This design was run with modified .lib files in place of the original ASAP7 PDK's. Gate delays, capacitances and power were changed (see the excerpt below), so these are not the results of the original ASAP7. The PDK's .lef, .gds and wire RC files are unchanged.

[config.mk]
export PLATFORM = asap7
export DESIGN_NAME = i2c_key_controller
export DESIGN_NICKNAME = d
export VERILOG_FILES = /design/src/rtl/i2c_ctrl_pkg.sv /design/src/rtl/i2c_stall_timer.sv /design/src/rtl/i2c_key_controller.sv
export SDC_FILE = /design/constraint.sdc
export NUM_CORES = 1
export LEC_CHECK = 0
export ABC_AREA = 1
export BUFFER_PORTS_ARGS = -buffer_cell BUFx2_ASAP7_75t_R
export CORE_MARGIN = 1.5
export CORE_UTILIZATION = 55
export CORNER = WC
export DETAILED_ROUTE_END_ITERATION = 12
export PLACE_DENSITY = 0.82
export SETUP_SLACK_MARGIN = 15.0
export SLEW_MARGIN = 20
export SYNTH_ARGS = -nofsm -noshare
export SYNTH_HDL_FRONTEND = slang
export SYNTH_SLANG_ARGS = --single-unit
export WC_NLDM_LIB_FILES = /design/modified/asap7sc7p5t_AO_RVT_SS_nldm_211120.lib /design/modified/asap7sc7p5t_INVBUF_RVT_SS_nldm_220122.lib /design/modified/asap7sc7p5t_OA_RVT_SS_nldm_211120.lib /design/modified/asap7sc7p5t_SIMPLE_RVT_SS_nldm_211120.lib /design/modified/asap7sc7p5t_SEQ_RVT_SS_nldm_220123.lib
[constraint.sdc]
# times in ps, capacitances in fF
create_clock -name clk -period 580 [get_ports clk]
set_input_delay 58 -clock clk [delete_from_list [all_inputs] [get_ports clk]]
set_output_delay 58 -clock clk [all_outputs]
set_load 2 [all_outputs]
[src/rtl/i2c_ctrl_pkg.sv]
// Shared types for the I2C key controller: FSM state encoding and SDA drive modes.
package i2c_ctrl_pkg;

  typedef enum logic [3:0] {
    IDLE          = 4'd0,
    WAIT_FOR_BYTE = 4'd1,
    RX_BYTE       = 4'd2,
    PREP_ACK      = 4'd3,
    ACK_TX        = 4'd4,
    ACK_RX        = 4'd5,
    LOAD_BYTE     = 4'd6,
    SEND_BYTE     = 4'd7,
    RX_REG_LOAD   = 4'd8,
    MAKE_BUS_IDLE = 4'd9,
    MASTER_ACK    = 4'd10,
    RX_WAIT       = 4'd11,
    RX_ACK_PREP   = 4'd12,
    RX_KEY_SIGNAL = 4'd13
  } state_t;

  localparam logic [1:0] SDA_RELEASE = 2'b00;
  localparam logic [1:0] SDA_ACK     = 2'b01;
  localparam logic [1:0] SDA_TX      = 2'b11;

endpackage

[src/rtl/i2c_stall_timer.sv]
// Stall watchdog: counts enabled cycles since the last clear and flags expiry
// on the LIMIT-th such cycle. LIMIT = 0 disables it.
module i2c_stall_timer #(
  parameter int LIMIT = 1024
) (
  input  logic clk,
  input  logic rst,
  input  logic enable,
  input  logic clear,
  output logic expire
);

  localparam int CW = (LIMIT > 1) ? $clog2(LIMIT) : 1;
  localparam logic [CW-1:0] LAST = CW'((LIMIT > 0) ? LIMIT - 1 : 0);

  logic [CW-1:0] count;

  // Holds at LAST so a blocked expiry cannot wrap back to an early count.
  always_ff @(posedge clk) begin
    if (rst || clear || !enable) begin
      count <= '0;
    end else if (count != LAST) begin
      count <= count + CW'(1);
    end
  end

  assign expire = (LIMIT > 0) && enable && (count == LAST);

endmodule

[src/rtl/i2c_key_controller.sv]
// I2C slave sequencing FSM: address ACK/NACK, fixed-length key reception and
// FIFO-fed transmit, with repeated START handling and a stall watchdog.
module i2c_key_controller
  import i2c_ctrl_pkg::*;
#(
  parameter int KEY_BYTES      = 16,
  parameter int TIMEOUT_CYCLES = 1024,
  parameter int ALLOW_TX       = 1
) (
  input  logic                             clk,
  input  logic                             rst,
  input  logic                             start_found,
  input  logic                             stop_found,
  input  logic                             byte_received,
  input  logic                             ack_prep,
  input  logic                             check_ack,
  input  logic                             ack_done,
  input  logic                             rw_mode,
  input  logic                             address_match,
  input  logic                             sda_in,
  input  logic                             fifo_empty,
  output logic                             rx_enable,
  output logic                             tx_enable,
  output logic                             read_enable,
  output logic                             load_data,
  output logic                             reg_enable,
  output logic                             start_byte_received,
  output logic [1:0]                       sda_mode,
  output logic                             key_loaded,
  output logic [$clog2(KEY_BYTES+1)-1:0]   byte_count,
  output logic                             timeout_err
);

  localparam int CW = $clog2(KEY_BYTES + 1);
  localparam logic [CW-1:0] KEY_LAST = CW'(KEY_BYTES);

  state_t state, state_next;
  logic   wd_enable, wd_clear, wd_expire, wd_fire;

  always_ff @(posedge clk) begin
    if (rst) begin
      state <= IDLE;
    end else begin
      state <= state_next;
    end
  end

  // Bus conditions override everything; the watchdog only acts when neither is present.
  always_comb begin
    state_next          = state;
    wd_fire             = 1'b0;
    rx_enable           = 1'b0;
    tx_enable           = 1'b0;
    read_enable         = 1'b0;
    load_data           = 1'b0;
    reg_enable          = 1'b0;
    start_byte_received = 1'b0;
    sda_mode            = SDA_RELEASE;

    if (stop_found && (state != IDLE)) begin
      state_next = IDLE;
    end else if (start_found) begin
      state_next = WAIT_FOR_BYTE;
    end else if (wd_expire) begin
      state_next = IDLE;
      wd_fire    = 1'b1;
    end else begin
      case (state)
        IDLE:          state_next = IDLE;
        WAIT_FOR_BYTE: if (byte_received) state_next = PREP_ACK;
        PREP_ACK: begin
          if (ack_prep) begin
            if (rw_mode && address_match && !fifo_empty && (ALLOW_TX != 0)) begin
              state_next = ACK_TX;
            end else if (!rw_mode && address_match && !key_loaded) begin
              state_next = ACK_RX;
            end else begin
              state_next = IDLE;
            end
          end
        end
        ACK_TX:        if (ack_done) state_next = LOAD_BYTE;
        LOAD_BYTE:     state_next = SEND_BYTE;
        SEND_BYTE:     if (ack_prep) state_next = MAKE_BUS_IDLE;
        MAKE_BUS_IDLE: if (check_ack) state_next = MASTER_ACK;
        MASTER_ACK:    state_next = sda_in ? IDLE : RX_WAIT;
        RX_WAIT:       if (ack_done) state_next = fifo_empty ? IDLE : LOAD_BYTE;
        ACK_RX:        if (ack_done) state_next = (byte_count == KEY_LAST) ? RX_REG_LOAD : RX_BYTE;
        RX_BYTE:       if (byte_received) state_next = RX_ACK_PREP;
        RX_ACK_PREP:   if (ack_prep) state_next = ACK_RX;
        RX_REG_LOAD:   state_next = RX_KEY_SIGNAL;
        RX_KEY_SIGNAL: state_next = IDLE;
        default:       state_next = IDLE;
      endcase
    end

    case (state)
      WAIT_FOR_BYTE, RX_BYTE: rx_enable = 1'b1;
      PREP_ACK:               start_byte_received = 1'b1;
      ACK_TX, ACK_RX:         sda_mode = SDA_ACK;
      LOAD_BYTE: begin
        read_enable = 1'b1;
        load_data   = 1'b1;
      end
      SEND_BYTE: begin
        tx_enable = 1'b1;
        sda_mode  = SDA_TX;
      end
      RX_REG_LOAD:            reg_enable = 1'b1;
      default:                ;
    endcase
  end

  // Key commit states advance on their own, so they are excluded from the watchdog.
  assign wd_enable = (state != IDLE) && (state != RX_REG_LOAD) && (state != RX_KEY_SIGNAL);
  assign wd_clear  = (state_next != state) || start_found;

  i2c_stall_timer #(
    .LIMIT (TIMEOUT_CYCLES)
  ) u_stall_timer (
    .clk    (clk),
    .rst    (rst),
    .enable (wd_enable),
    .clear  (wd_clear),
    .expire (wd_expire)
  );

  always_ff @(posedge clk) begin
    if (rst) begin
      byte_count  <= '0;
      key_loaded  <= 1'b0;
      timeout_err <= 1'b0;
    end else begin
      timeout_err <= wd_fire;
      if ((state_next == WAIT_FOR_BYTE) && ((state != WAIT_FOR_BYTE) || start_found)) begin
        byte_count <= '0;
      end else if ((state == RX_BYTE) && (state_next == RX_ACK_PREP) && (byte_count != KEY_LAST)) begin
        byte_count <= byte_count + CW'(1);
      end
      if (state_next == RX_KEY_SIGNAL) begin
        key_loaded <= 1'b1;
      end
    end
  end

endmodule
[asap7_excerpts/config.mk]
# Excerpt of asap7/config.mk
# The design's config.mk overrides what is set with ?=.
export DONT_USE_CELLS          = *x1p*_ASAP7* *xp*_ASAP7*
export DONT_USE_CELLS          += SDF* ICG*
export IO_PLACER_H             ?= M4
export IO_PLACER_V             ?= M5
export PLACE_DENSITY ?= 0.60
export MIN_ROUTING_LAYER       ?= M2
export MIN_CLK_ROUTING_LAYER   ?= M4
export MAX_ROUTING_LAYER       ?= M7
[asap7_excerpts/tech.lef]
# Excerpt of asap7/lef/asap7_tech_1x_201209.lef
LAYER M2
  TYPE ROUTING ;
  DIRECTION HORIZONTAL ;
  WIDTH 0.018 ;
  PITCH 0.045 0.036 ;
END M2
LAYER M3
  TYPE ROUTING ;
  DIRECTION VERTICAL ;
  PITCH 0.036 ;
  WIDTH 0.018 ;
END M3
LAYER M4
  TYPE ROUTING ;
  DIRECTION HORIZONTAL ;
  PITCH 0.048 ;
  WIDTH 0.024 ;
END M4
LAYER M5
  TYPE ROUTING ;
  DIRECTION VERTICAL ;
  PITCH 0.048 ;
  WIDTH 0.024 ;
END M5
LAYER M6
  TYPE ROUTING ;
  DIRECTION HORIZONTAL ;
  PITCH 0.064 ;
  WIDTH 0.032 ;
END M6
LAYER M7
  TYPE ROUTING ;
  DIRECTION VERTICAL ;
  PITCH 0.064 ;
  WIDTH 0.032 ;
  TYPE ROUTING ;
  DIRECTION VERTICAL ;
END M7
# Excerpt of asap7/lef/asap7sc7p5t_28_R_1x_220121a.lef
SITE asap7sc7p5t
  CLASS CORE ;
  SIZE 0.054 BY 0.270 ;
END asap7sc7p5t
[asap7_excerpts/setRC.tcl]
# Excerpt of asap7/setRC.tcl
# kohm/um and fF/um, for estimates until the routed wires are extracted.
set_layer_rc -layer M2 -resistance 4.62311E-02 -capacitance 1.84542E-01
set_layer_rc -layer M3 -resistance 3.63251E-02 -capacitance 1.53955E-01
set_layer_rc -layer M4 -resistance 2.03083E-02 -capacitance 1.89434E-01
set_layer_rc -layer M5 -resistance 1.93005E-02 -capacitance 1.71593E-01
set_layer_rc -layer M6 -resistance 1.18619E-02 -capacitance 1.76146E-01
set_layer_rc -layer M7 -resistance 1.25311E-02 -capacitance 1.47030E-01
set_wire_rc -signal -resistance 3.23151E-02 -capacitance 1.73323E-01
set_wire_rc -clock -resistance 5.13971E-02 -capacitance 1.44549E-01
[asap7_excerpts/modified/cells.lib]
/* modified .lib (not the original values) */
/* An excerpt, not the whole library; the values are the modified ones that the flow read. Cells:
   for some kinds of gate, the type with the most total area after synthesis. It also covers part of
   the worst setup path after synthesis. Some of that path's arcs have their delay table, with only
   the index points near the path's slews and loads. Further tables are examples, with their first
   few index points only. Units and nominal conditions, the same in each file, are given once. Other
   cells, attributes and tables are omitted. */
/* /design/modified/asap7sc7p5t_AO_RVT_SS_nldm_211120.lib (modified) */
library (asap7sc7p5t_AO_RVT_SS_nldm_211120) {
  delay_model : table_lookup;
  capacitive_load_unit (1,ff);
  leakage_power_unit : "1pW";
  time_unit : "1ps";
  voltage_unit : "1V";
  nom_voltage : 0.63;
  lu_table_template (delay_template_7x7_x1) {
    variable_1 : input_net_transition;
    variable_2 : total_output_net_capacitance;
  }
  cell (AO21x1_ASAP7_75t_R) {
    area : 0.08748;
    pin (Y) {
      direction : output;
      function : "(A1 * A2) + (B)";
      timing () {
        related_pin : "A1";
        timing_sense : positive_unate;
        timing_type : combinational;
        cell_fall (delay_template_7x7_x1) {
          index_1 ("5, 10");
          index_2 ("0.72, 1.44, 2.88");
          values ( \
            "22.8355, 26.3893, 32.5037", \
            "23.907, 27.5035, 33.5946" \
          );
        }
      }
    }
    pin (A1) {
      direction : input;
      capacitance : 0.560812;
      rise_capacitance : 0.560812;
      fall_capacitance : 0.552695;
    }
    pin (A2) {
      direction : input;
      capacitance : 0.575795;
      rise_capacitance : 0.575535;
      fall_capacitance : 0.575795;
    }
    pin (B) {
      direction : input;
      capacitance : 0.576764;
      rise_capacitance : 0.572622;
      fall_capacitance : 0.576764;
    }
  }
  cell (AOI21x1_ASAP7_75t_R) {
    area : 0.11664;
    leakage_power () {
      value : 2803.59;
    }
    pin (Y) {
      direction : output;
      function : "(!A1 * !B) + (!A2 * !B)";
    }
    pin (A1) {
      direction : input;
      capacitance : 1.1221;
      rise_capacitance : 1.11268;
      fall_capacitance : 1.1221;
    }
    pin (A2) {
      direction : input;
      capacitance : 0.965034;
      rise_capacitance : 0.965034;
      fall_capacitance : 0.962582;
    }
    pin (B) {
      direction : input;
      capacitance : 1.16232;
      rise_capacitance : 1.16232;
      fall_capacitance : 1.16002;
    }
  }
}
/* /design/modified/asap7sc7p5t_INVBUF_RVT_SS_nldm_220122.lib (modified) */
library (asap7sc7p5t_INVBUF_RVT_SS_nldm_211120) {
  lu_table_template (delay_template_7x7_x1) {
    variable_1 : input_net_transition;
    variable_2 : total_output_net_capacitance;
  }
  cell (BUFx6f_ASAP7_75t_R) {
    area : 0.1458;
    leakage_power () {
      value : 4243.28;
    }
    pin (Y) {
      direction : output;
      function : "A";
      timing () {
        related_pin : "A";
        timing_sense : positive_unate;
        timing_type : combinational;
        cell_fall (delay_template_7x7_x1) {
          index_1 ("10, 20, 40");
          index_2 ("5.76, 11.52");
          values ( \
            "32.9396, 39.3608", \
            "37.0214, 43.5138", \
            "44.9606, 51.419" \
          );
        }
      }
    }
    pin (A) {
      direction : input;
      capacitance : 1.37667;
      rise_capacitance : 1.37667;
      fall_capacitance : 1.37516;
    }
  }
  cell (INVx1_ASAP7_75t_R) {
    area : 0.04374;
    leakage_power () {
      value : 763.731;
    }
    pin (Y) {
      direction : output;
      function : "!A";
    }
    pin (A) {
      direction : input;
      capacitance : 0.54404;
      rise_capacitance : 0.54404;
      fall_capacitance : 0.543425;
    }
  }
  cell (INVx2_ASAP7_75t_R) {
    area : 0.05832;
    pin (Y) {
      direction : output;
      function : "!A";
      timing () {
        related_pin : "A";
        timing_sense : negative_unate;
        timing_type : combinational;
        cell_rise (delay_template_7x7_x1) {
          index_1 ("10, 20, 40, 80, 160");
          index_2 ("1.44, 2.88, 5.76");
          values ( \
            "10.5057, 15.0726, 23.9856", \
            "13.8528, 18.6132, 27.522", \
            "18.3396, 25.0012, 34.7179", \
            "24.2278, 33.4568, 47.1391", \
            "31.7135, 44.2742, 63.3164" \
          );
        }
      }
    }
    pin (A) {
      direction : input;
      capacitance : 1.0428;
      rise_capacitance : 1.0428;
      fall_capacitance : 1.04119;
    }
  }
}
/* /design/modified/asap7sc7p5t_OA_RVT_SS_nldm_211120.lib (modified) */
library (asap7sc7p5t_OA_RVT_SS_nldm_211120) {
  lu_table_template (delay_template_7x7_x1) {
    variable_1 : input_net_transition;
    variable_2 : total_output_net_capacitance;
  }
  cell (OA21x2_ASAP7_75t_R) {
    area : 0.10206;
    leakage_power () {
      value : 2894.99;
    }
    pin (Y) {
      direction : output;
      function : "(A1 * B) + (A2 * B)";
      timing () {
        related_pin : "A1";
        timing_sense : positive_unate;
        timing_type : combinational;
        cell_rise (delay_template_7x7_x1) {
          index_1 ("5, 10, 20");
          index_2 ("1.44, 2.88");
          values ( \
            "33.821, 40.3194", \
            "35.5358, 42.0432", \
            "39.4024, 45.8788" \
          );
        }
      }
    }
    pin (A1) {
      direction : input;
      capacitance : 0.646386;
      rise_capacitance : 0.640497;
      fall_capacitance : 0.646386;
    }
    pin (A2) {
      direction : input;
      capacitance : 0.684084;
      rise_capacitance : 0.684084;
      fall_capacitance : 0.683103;
    }
    pin (B) {
      direction : input;
      capacitance : 0.669826;
      rise_capacitance : 0.669826;
      fall_capacitance : 0.662189;
    }
  }
}
/* /design/modified/asap7sc7p5t_SIMPLE_RVT_SS_nldm_211120.lib (modified) */
library (asap7sc7p5t_SIMPLE_RVT_SS_nldm_211120) {
  lu_table_template (delay_template_7x7_x1) {
    variable_1 : input_net_transition;
    variable_2 : total_output_net_capacitance;
  }
  power_lut_template (power_template_7x7_x1) {
    variable_1 : input_transition_time;
    variable_2 : total_output_net_capacitance;
  }
  cell (AND2x2_ASAP7_75t_R) {
    area : 0.08748;
    pin (Y) {
      direction : output;
      function : "(A * B)";
      timing () {
        related_pin : "A";
        timing_sense : positive_unate;
        timing_type : combinational;
        cell_fall (delay_template_7x7_x1) {
          index_1 ("10, 20");
          index_2 ("1.44, 2.88, 5.76");
          values ( \
            "21.3253, 24.5487, 30.0009", \
            "23.7344, 26.9655, 32.4184" \
          );
        }
      }
    }
    pin (A) {
      direction : input;
      capacitance : 0.563845;
      rise_capacitance : 0.563845;
      fall_capacitance : 0.550814;
    }
    pin (B) {
      direction : input;
      capacitance : 0.617889;
      rise_capacitance : 0.617259;
      fall_capacitance : 0.617889;
    }
  }
  cell (AND3x1_ASAP7_75t_R) {
    area : 0.08748;
    leakage_power () {
      value : 1266.55;
    }
    pin (Y) {
      direction : output;
      function : "(A * B * C)";
      internal_power () {
        related_pin : "C";
        rise_power (power_template_7x7_x1) {
          index_1 ("5, 10, 20");
          index_2 ("0.72, 1.44, 2.88");
          values ( \
            "0.0541166, 0.0561276, 0.0581953", \
            "0.0528251, 0.0547914, 0.0568571", \
            "0.0510261, 0.0528679, 0.0548892" \
          );
        }
      }
    }
    pin (A) {
      direction : input;
      capacitance : 0.691322;
      rise_capacitance : 0.689278;
      fall_capacitance : 0.691322;
    }
    pin (B) {
      direction : input;
      capacitance : 0.644028;
      rise_capacitance : 0.644028;
      fall_capacitance : 0.6325;
    }
    pin (C) {
      direction : input;
      capacitance : 0.643032;
      rise_capacitance : 0.643032;
      fall_capacitance : 0.629277;
    }
  }
  cell (NAND2x1_ASAP7_75t_R) {
    area : 0.08748;
    leakage_power () {
      value : 928.109;
    }
    pin (Y) {
      direction : output;
      function : "(!A) + (!B)";
      timing () {
        related_pin : "B";
        timing_sense : negative_unate;
        timing_type : combinational;
        cell_fall (delay_template_7x7_x1) {
          index_1 ("10, 20");
          index_2 ("1.44, 2.88");
          values ( \
            "15.1681, 22.0957", \
            "18.8801, 25.8032" \
          );
        }
      }
    }
    pin (A) {
      direction : input;
      capacitance : 1.06363;
      rise_capacitance : 1.06363;
      fall_capacitance : 1.02628;
    }
    pin (B) {
      direction : input;
      capacitance : 1.06311;
      rise_capacitance : 1.063;
      fall_capacitance : 1.06311;
    }
  }
  cell (NOR2x1_ASAP7_75t_R) {
    area : 0.08748;
    leakage_power () {
      value : 2231.67;
    }
    pin (Y) {
      direction : output;
      function : "(!A * !B)";
      timing () {
        related_pin : "A";
        timing_sense : negative_unate;
        timing_type : combinational;
        cell_fall (delay_template_7x7_x1) {
          index_1 ("10, 20, 40, 80");
          index_2 ("0.72, 1.44");
          values ( \
            "10.2921, 13.0656", \
            "13.0543, 15.8385", \
            "17.744, 21.2587", \
            "24.4367, 29.1605" \
          );
        }
      }
      internal_power () {
        related_pin : "B";
        rise_power (power_template_7x7_x1) {
          index_1 ("5, 10, 20");
          index_2 ("0.72, 1.44");
          values ( \
            "0.145041, 0.147152", \
            "0.141152, 0.143684", \
            "0.138015, 0.140075" \
          );
        }
      }
    }
    pin (A) {
      direction : input;
      capacitance : 1.18466;
      rise_capacitance : 1.1505;
      fall_capacitance : 1.18466;
    }
    pin (B) {
      direction : input;
      capacitance : 1.20412;
      rise_capacitance : 1.20412;
      fall_capacitance : 1.20195;
    }
  }
  cell (XOR2x2_ASAP7_75t_R) {
    area : 0.16038;
    leakage_power () {
      value : 2995.29;
    }
    pin (Y) {
      direction : output;
      function : "(A * !B) + (!A * B)";
      timing () {
        related_pin : "A";
        timing_sense : positive_unate;
        timing_type : combinational;
        when : "!B";
        cell_rise (delay_template_7x7_x1) {
          index_1 ("5, 10");
          index_2 ("1.44, 2.88, 5.76");
          values ( \
            "36.6082, 43.3746, 55.0331", \
            "38.2224, 44.9743, 56.6246" \
          );
        }
      }
    }
    pin (A) {
      direction : input;
      capacitance : 0.957398;
      rise_capacitance : 0.885363;
      fall_capacitance : 0.957398;
    }
    pin (B) {
      direction : input;
      capacitance : 1.01831;
      rise_capacitance : 1.01831;
      fall_capacitance : 1.00926;
    }
  }
}
/* /design/modified/asap7sc7p5t_SEQ_RVT_SS_nldm_220123.lib (modified) */
library (asap7sc7p5t_SEQ_RVT_SS_nldm_220123) {
  lu_table_template (delay_template_7x7) {
    variable_1 : input_net_transition;
    variable_2 : total_output_net_capacitance;
  }
  power_lut_template (passive_power_template_7x1) {
    variable_1 : input_transition_time;
  }
  cell (DFFHQNx1_ASAP7_75t_R) {
    area : 0.2916;
    leakage_power () {
      value : 2518.59;
    }
    pin (QN) {
      direction : output;
      function : "IQN";
      timing () {
        related_pin : "CLK";
        timing_sense : non_unate;
        timing_type : rising_edge;
        cell_fall (delay_template_7x7) {
          index_1 ("5, 10");
          index_2 ("2.88, 5.76");
          values ( \
            "78.5866, 95.151", \
            "80.1715, 96.7405" \
          );
        }
      }
    }
    pin (CLK) {
      direction : input;
      capacitance : 0.455571;
      rise_capacitance : 0.455498;
      fall_capacitance : 0.455571;
      internal_power () {
        when : "(!D * !QN)";
        fall_power (passive_power_template_7x1) {
          index_1 ("5, 10, 20");
          values ( \
            "0.297859, 0.296471, 0.293767" \
          );
        }
      }
    }
    pin (D) {
      direction : input;
      capacitance : 0.535221;
      rise_capacitance : 0.535221;
      fall_capacitance : 0.52903;
    }
    ff (IQN,IQNN) {
      clocked_on : "CLK";
      next_state : "!D";
    }
  }
}
(results with the modified .lib)
== Word-level counts from Yosys, hierarchy flattened ==
Cells that the tools add are included.

* Bits in registers: 21
* Output and inout bits: 15

* Add/sub/neg operators: 2
* Eq/ne operators: 23
* Muxes and demuxes: 25
* Reduce and logical (&&, ||, !) cells: 24

{| class="wikitable"
|+ Operators by type and width
! operator !! count
|-
| $mux W4 || 14
|-
| $pmux W4 S12 || 1
|-
| $eq A4 B4 Y1 const B || 7
|-
| $eq A4 B3 Y1 const B || 4
|-
| $logic_and A1 B1 Y1 || 11
|-
| $add A10 B1 Y10 const B || 1
|-
| $eq A10 B10 Y1 const B || 1
|-
| $ne A10 B10 Y1 const B || 1
|-
| $mux W3 || 3
|-
| $eq A4 B1 Y1 const B || 2
|-
| $eq A4 B2 Y1 const B || 2
|-
| $ne A4 B4 Y1 const B || 2
|-
| $mux W1 || 6
|-
| $reduce_or A2 Y1 || 3
|-
| $add A5 B1 Y5 const B || 1
|-
| $eq A5 B5 Y1 const B || 1
|-
| $ne A5 B5 Y1 const B || 1
|-
| $logic_not A1 Y1 || 4
|-
| $logic_or A1 B1 Y1 || 4
|-
| $ne A4 B1 Y1 const B || 1
|-
| $ne A4 B4 Y1 || 1
|-
| $pmux W2 S2 || 1
|-
| $reduce_bool A4 Y1 || 1
|-
| $reduce_or A3 Y1 || 1
|}

== Depth between registers and ports, before layout ==
* Depth after elaboration: 14
* Gate-level depth with buffers: 14
* Mapped depth without buffers: 13

== By module ==
Synthesis repeated with hierarchy kept, for this count alone.

* Cell total of the unflattened synthesis: 241
* Area, all modules: 27.512 sq um

{| class="wikitable"
|+ Modules (own cells, without submodules)
! module !! times used !! cells an instance !! area each (sq um) !! sequential area each (sq um)
|-
| i2c_key_controller || 1 || 183 || 19.873 || 3.208
|-
| i2c_stall_timer || 1 || 58 || 7.640 || 2.916
|}

== Least setup slack after synthesis ==
Ideal clock, no wire load.

* Path type: register to register
* From: reg state[3]
* To: reg byte_count[0]
* Arrival: 415.2 ps
* Required time: 555.6 ps
* Slack: 140.4 ps
* Stages on the path, launching flop included: 14
* Path buffers: 1
* Cells stage by stage: DFFHQNx1 > INVx2 > AND3x1 > NOR2x1 > INVx2 > NAND2x1 > NOR2x2 > INVx5 > AOI21x1 > INVx2 > AND2x2 > AO21x1 > BUFx6f > NOR2x1

* Longest elaborated chain between the ends: 10
* Elaborated cells on any way between the ends: 40
* Those cells by class: 17 x eq/ne; 13 x mux; 10 x reduce/logical

{| class="wikitable"
|+ Ends and longest elaborated chain
! item !! RTL line !! source
|-
| from (decl) || i2c_key_controller.sv:37 || <nowiki>state_t state, state_next;</nowiki>
|-
| from (signal assigned) || i2c_key_controller.sv:44 || <nowiki>state <= state_next;</nowiki>
|-
| branches (longest 10 deep; another with $pmux W4 S12) || -- ||
|-
| to (signal assigned) || i2c_key_controller.sv:138 || <nowiki>byte_count <= byte_count + CW'(1);</nowiki>
|-
| to (decl) || i2c_key_controller.sv:30 || <nowiki>output logic [$clog2(KEY_BYTES+1)-1:0] byte_count,</nowiki>
|}

Parallel ways; which one is timed is not known.
A chain may end at the register's enable or synchronous reset.

== Worst setup path in the final report ==
* From: reg state[1]
* To: reg byte_count[0]

The elaborated chain is that of the path after synthesis.

== Use of the excerpt's cells after synthesis ==
{| class="wikitable"
|+ Instances and area
! cell !! count !! area (sq um)
|-
| DFFHQNx1 || 21 || 6.124
|-
| NOR2x1 || 51 || 4.461
|-
| AND3x1 || 43 || 3.762
|-
| AOI21x1 || 20 || 2.333
|-
| AND2x2 || 25 || 2.187
|-
| INVx1 || 44 || 1.925
|-
| XOR2x2 || 7 || 1.123
|-
| BUFx6f || 4 || 0.583
|-
| AO21x1 || 6 || 0.525
|-
| OA21x2 || 5 || 0.510
|-
| INVx2 || 7 || 0.408
|-
| NAND2x1 || 4 || 0.350
|-
| types not in the excerpt (12) || 20 || 2.624
|-
| total || 257 || 26.915
|}

== Cell delays on the worst setup path before layout ==
Ideal clock, no wire load.

* Path type: register to register
* Clock arrival at the launching flip-flop: 0.0 ps

{| class="wikitable"
|+ Arcs
! cell !! pins !! edge in and out !! input slew (ps) !! load capacitance (fF) !! arc delay (ps) !! arrival at the output (ps)
|-
| DFFHQNx1 || CLK -> QN || rise -> fall || 0.0 || 5.22 || 90.4 || 90.4
|-
| INVx2 || A -> Y || fall -> rise || 66.7 || 5.68 || 42.6 || 133.1
|-
| AND3x1 || A -> Y || rise -> rise || 52.8 || 2.31 || 39.0 || 172.0
|-
| NOR2x1 || A -> Y || rise -> fall || 28.8 || 1.04 || 16.5 || 188.5
|-
| INVx2 || A -> Y || fall -> rise || 16.4 || 1.06 || 11.4 || 200.0
|-
| NAND2x1 || B -> Y || rise -> fall || 12.0 || 2.28 || 20.0 || 219.9
|-
| NOR2x2 || A -> Y || fall -> rise || 28.6 || 9.27 || 34.2 || 254.2
|-
| INVx5 || A -> Y || rise -> fall || 54.8 || 3.91 || 19.3 || 273.4
|-
| AOI21x1 || B -> Y || fall -> rise || 20.0 || 3.83 || 30.5 || 303.9
|-
| INVx2 || A -> Y || rise -> fall || 49.7 || 0.55 || 14.0 || 318.0
|-
| AND2x2 || A -> Y || fall -> fall || 14.1 || 1.11 || 21.6 || 339.5
|-
| AO21x1 || A1 -> Y || fall -> fall || 9.5 || 1.38 || 27.1 || 366.6
|-
| BUFx6f || A -> Y || fall -> fall || 16.6 || 5.92 || 35.8 || 402.4
|-
| NOR2x1 || A -> Y || fall -> rise || 19.9 || 0.54 || 12.9 || 415.2
|}

* Arrival: 415.2 ps
* Required time: 555.6 ps
* Slack: 140.4 ps

(results with the modified .lib)
==> impl_metrics.env <==
export IMPL_rsz0062_at_grt="no"
export IMPL_leakagePower_nw=444
export IMPL_post_drt_wl_per_cell_um=1.42
export IMPL_worstRegToRegCells=12
export IMPL_cpMostUsedCell="NOR2x1"
export IMPL_max_stage_delay_ps=145
export IMPL_critPathMaxFanout=9
export IMPL_grt_pass1_wl_um=789
export IMPL_status="complete, no violations"
export IMPL_hold_violations=0
export IMPL_max_slew_margin_pct=49.5
export IMPL_fin_setup_tns_ps=0
export IMPL_drt_vias_per_instance=6.05
export IMPL_diodes=0
export IMPL_synth_area_top_cells="DFFHQNx1 23%, NOR2x1 17%, AND3x1 14%"
export IMPL_clkTransAtPathRegs_ps=69
export IMPL_grt_usage_pct=5.93
export IMPL_power_density_nw_per_um2=1730
export IMPL_cp_slowest_cell="DFFHQNx1"
export IMPL_cts_max_level=1
export IMPL_fin_crit_sh_pct=84.7
export IMPL_cts_buffers=3
export IMPL_dpl_cell_area_um2=29.5
export IMPL_die_x_um=10.0
export IMPL_sw_frac_of_total_pct=37.2
export IMPL_synth_top_area_share_pct=22.8
export IMPL_cts_root_buf="BUFx2"
export IMPL_critPathKind="flop to flop"
export IMPL_p_seq_share_pct=44.6
export IMPL_crit_required_ps=651
export IMPL_final_max_slew_violation_count=0
export IMPL_cts_tree="built"
export IMPL_cts_setup_buffers=0
export IMPL_nFillCells=275
export IMPL_worstSetupStartpointType="flop"
export IMPL_ys_warn_count=1
export IMPL_ys_seq_area_share_pct=22.8
export IMPL_ys_types=24
export IMPL_ys_flop_type="DFFHQNx1"
export IMPL_vias=1996
export IMPL_combPwrFrac_pct=21.9
export IMPL_critPathTopFamily="simple AND/OR/NAND/NOR gates"
export IMPL_core_um2=47.0
export IMPL_grt_pass1_vias=1905
export IMPL_worst_slew_pin_slew_ps=162
export IMPL_io_buffers=26
export IMPL_clock_sinks=21
export IMPL_synthCells=257
export IMPL_setup_violations=0
export IMPL_p_clk_share_pct=33.5
export IMPL_hold_path_cell_count=5
export IMPL_synth_top_area_cell="DFFHQNx1"
export IMPL_finish_instance_area_um2=29.8
export IMPL_clock_skew_ps=9.61
export IMPL_clk_path_buf_depth=2
export IMPL_die_height_um=10.0
export IMPL_area_delta_synth_final_pct=10.8
export IMPL_syn_nets=269
export IMPL_fmax_ghz=2.04
export IMPL_first_pass_iters=2
export IMPL_start_util_pct=57.2
export IMPL_cts_resized_gates=0
export IMPL_holdWs_ps=19.3
export IMPL_syn_avg_cell_area_um2=0.105
export IMPL_antenna_left=0
export IMPL_vdd_ir_drop_max_mv=0.665
export IMPL_synth_most_common_cell="NOR2x1"
export IMPL_worstPathCellList="INVx4 > NOR2x2 > AOI22x1 > AND3x1 > NOR2x2 > INVx5 > AOI21x1 > NOR2x1 > AND2x4 > NOR2x1 > NOR2x1 > NOR2x1"
export IMPL_synth_top_cells_by_count="51 x NOR2x1, 44 x INVx1, 43 x AND3x1"
export IMPL_drtIter0Drc=48
export IMPL_async_flop_share_pct=0
export IMPL_synth_seq_cells=21
export IMPL_cp_num_buf_inv=2
export IMPL_min_period_ps=491
export IMPL_power_switching_mw=0.0192
export IMPL_grt_max_degree=13
export IMPL_hpwl_um=389
export IMPL_rows=25
export IMPL_end_kind="flop"
export IMPL_nets=293
export IMPL_drv_cap=0
export IMPL_boundaryPins=27
export IMPL_grt_overflow=0
export IMPL_hold_path_class="primary input to flop"
export IMPL_crit_arrival_ps=562
export IMPL_insertion_delay_ps=85
export IMPL_cp_num_cells=12
export IMPL_place_gp_congestion=0.521
export IMPL_finalWirelength_um=468
export IMPL_hold_buffers=0
export IMPL_die_area_um2=99.9
export IMPL_internal_power_mw=0.0321
export IMPL_drc=0
export IMPL_drive_gt1_share_pct=29.6
export IMPL_synth_area_um2=26.9
-- sequential cells by signal, summed over array words and instances (netlist names) --
| name | count |
|---|---|
| byte_count | 5 |
| key_loaded | 1 |
| state | 4 |
| timeout_err | 1 |
| u_stall_timer.count | 10 |
-- per-layer routing --
metal,wire [µm],GRT usage [%]
M2,194,14.2
M7,0,0
M4,37,1.51
M3,216,11.0
M5,20,2.03
M6,0,0
-- kinds of logic (layout without fill, tap and decap cells) --
logic type | Yosys count | in the layout | synth area share, %
simple gates | 132 | 132 | 44.9
flops | 21 | 21 | 22.8
xor+xnor | 7 | 7 | 4.17
compound gates | 37 | 37 | 15.9
buf+inv | 60 | 83 | 12.4
-- stage by stage --
step	setup WS (ps)	power (mW)	cells	util, %
floorplan	140	0.0337	257	-
global placement	94.4	0.0353	326	62.7
detailed placement	97.6	0.0353	326	62.7
CTS	91.9	0.0522	330	63.4
global route	71.7	0.0535	330	63.4
finish	88.8	0.0517	330	63.4
-- final cells by class --
| cell class | count | area (µm²) | share of cell area (%) |
|---|---|---|---|
| timing repair buffer | 26 | 1.90 | 6.35 |
| clock buffer | 4 | 0.365 | 1.22 |
| multi-input combinational | 176 | 17.5 | 58.6 |
| sequential | 21 | 6.12 | 20.5 |
| tap | 50 | 1.46 | 4.89 |
| inverter | 53 | 2.52 | 8.46 |
-- cells in the final DEF, fill, tap and decap left out, drive strengths merged --
| master | synthesis | layout |
|---|---|---|
| AND2 | 29 | 29 |
| AND3 | 43 | 43 |
| AND4 | 1 | 1 |
| AO21 | 6 | 6 |
| AOI21 | 20 | 20 |
| AOI211 | 2 | 2 |
| AOI22 | 3 | 3 |
| BUF | 7 | 30 |
| DFFHQN | 21 | 21 |
| INV | 53 | 53 |
| NAND2 | 5 | 5 |
| NOR2 | 53 | 53 |
| NOR3 | 1 | 1 |
| OA21 | 5 | 5 |
| OAI21 | 1 | 1 |
| XOR2 | 7 | 7 |
-- power groups by stage --
stage / logic (mW) / registers [mW] / clock network [mW]
floorplan: 0.0103 / 0.0234 / 0
detailed placement: 0.0113 / 0.0240 / 0
CTS: 0.0114 / 0.0231 / 0.0178
global route: 0.0120 / 0.0231 / 0.0184
global placement: 0.0113 / 0.0240 / 0
finish: 0.0113 / 0.0231 / 0.0174
-- worst min-delay path: cells and delay by family --
kind / cells / cell delay [ps]
compound gates: 1 / 15
simple gates: 1 / 16
buf+inv: 3 / 44
-- final timing paths --
path	from	to	slack, ps
worst max-delay path	state[1]	byte_count[0]	89
worst max register to register	state[1]	byte_count[0]	89
worst min-delay path	stop_found	timeout_err	19
worst min register to register	u_stall_timer.count[7]	u_stall_timer.count[7]	85
Note: power is estimated with default switching activity, not from simulation.
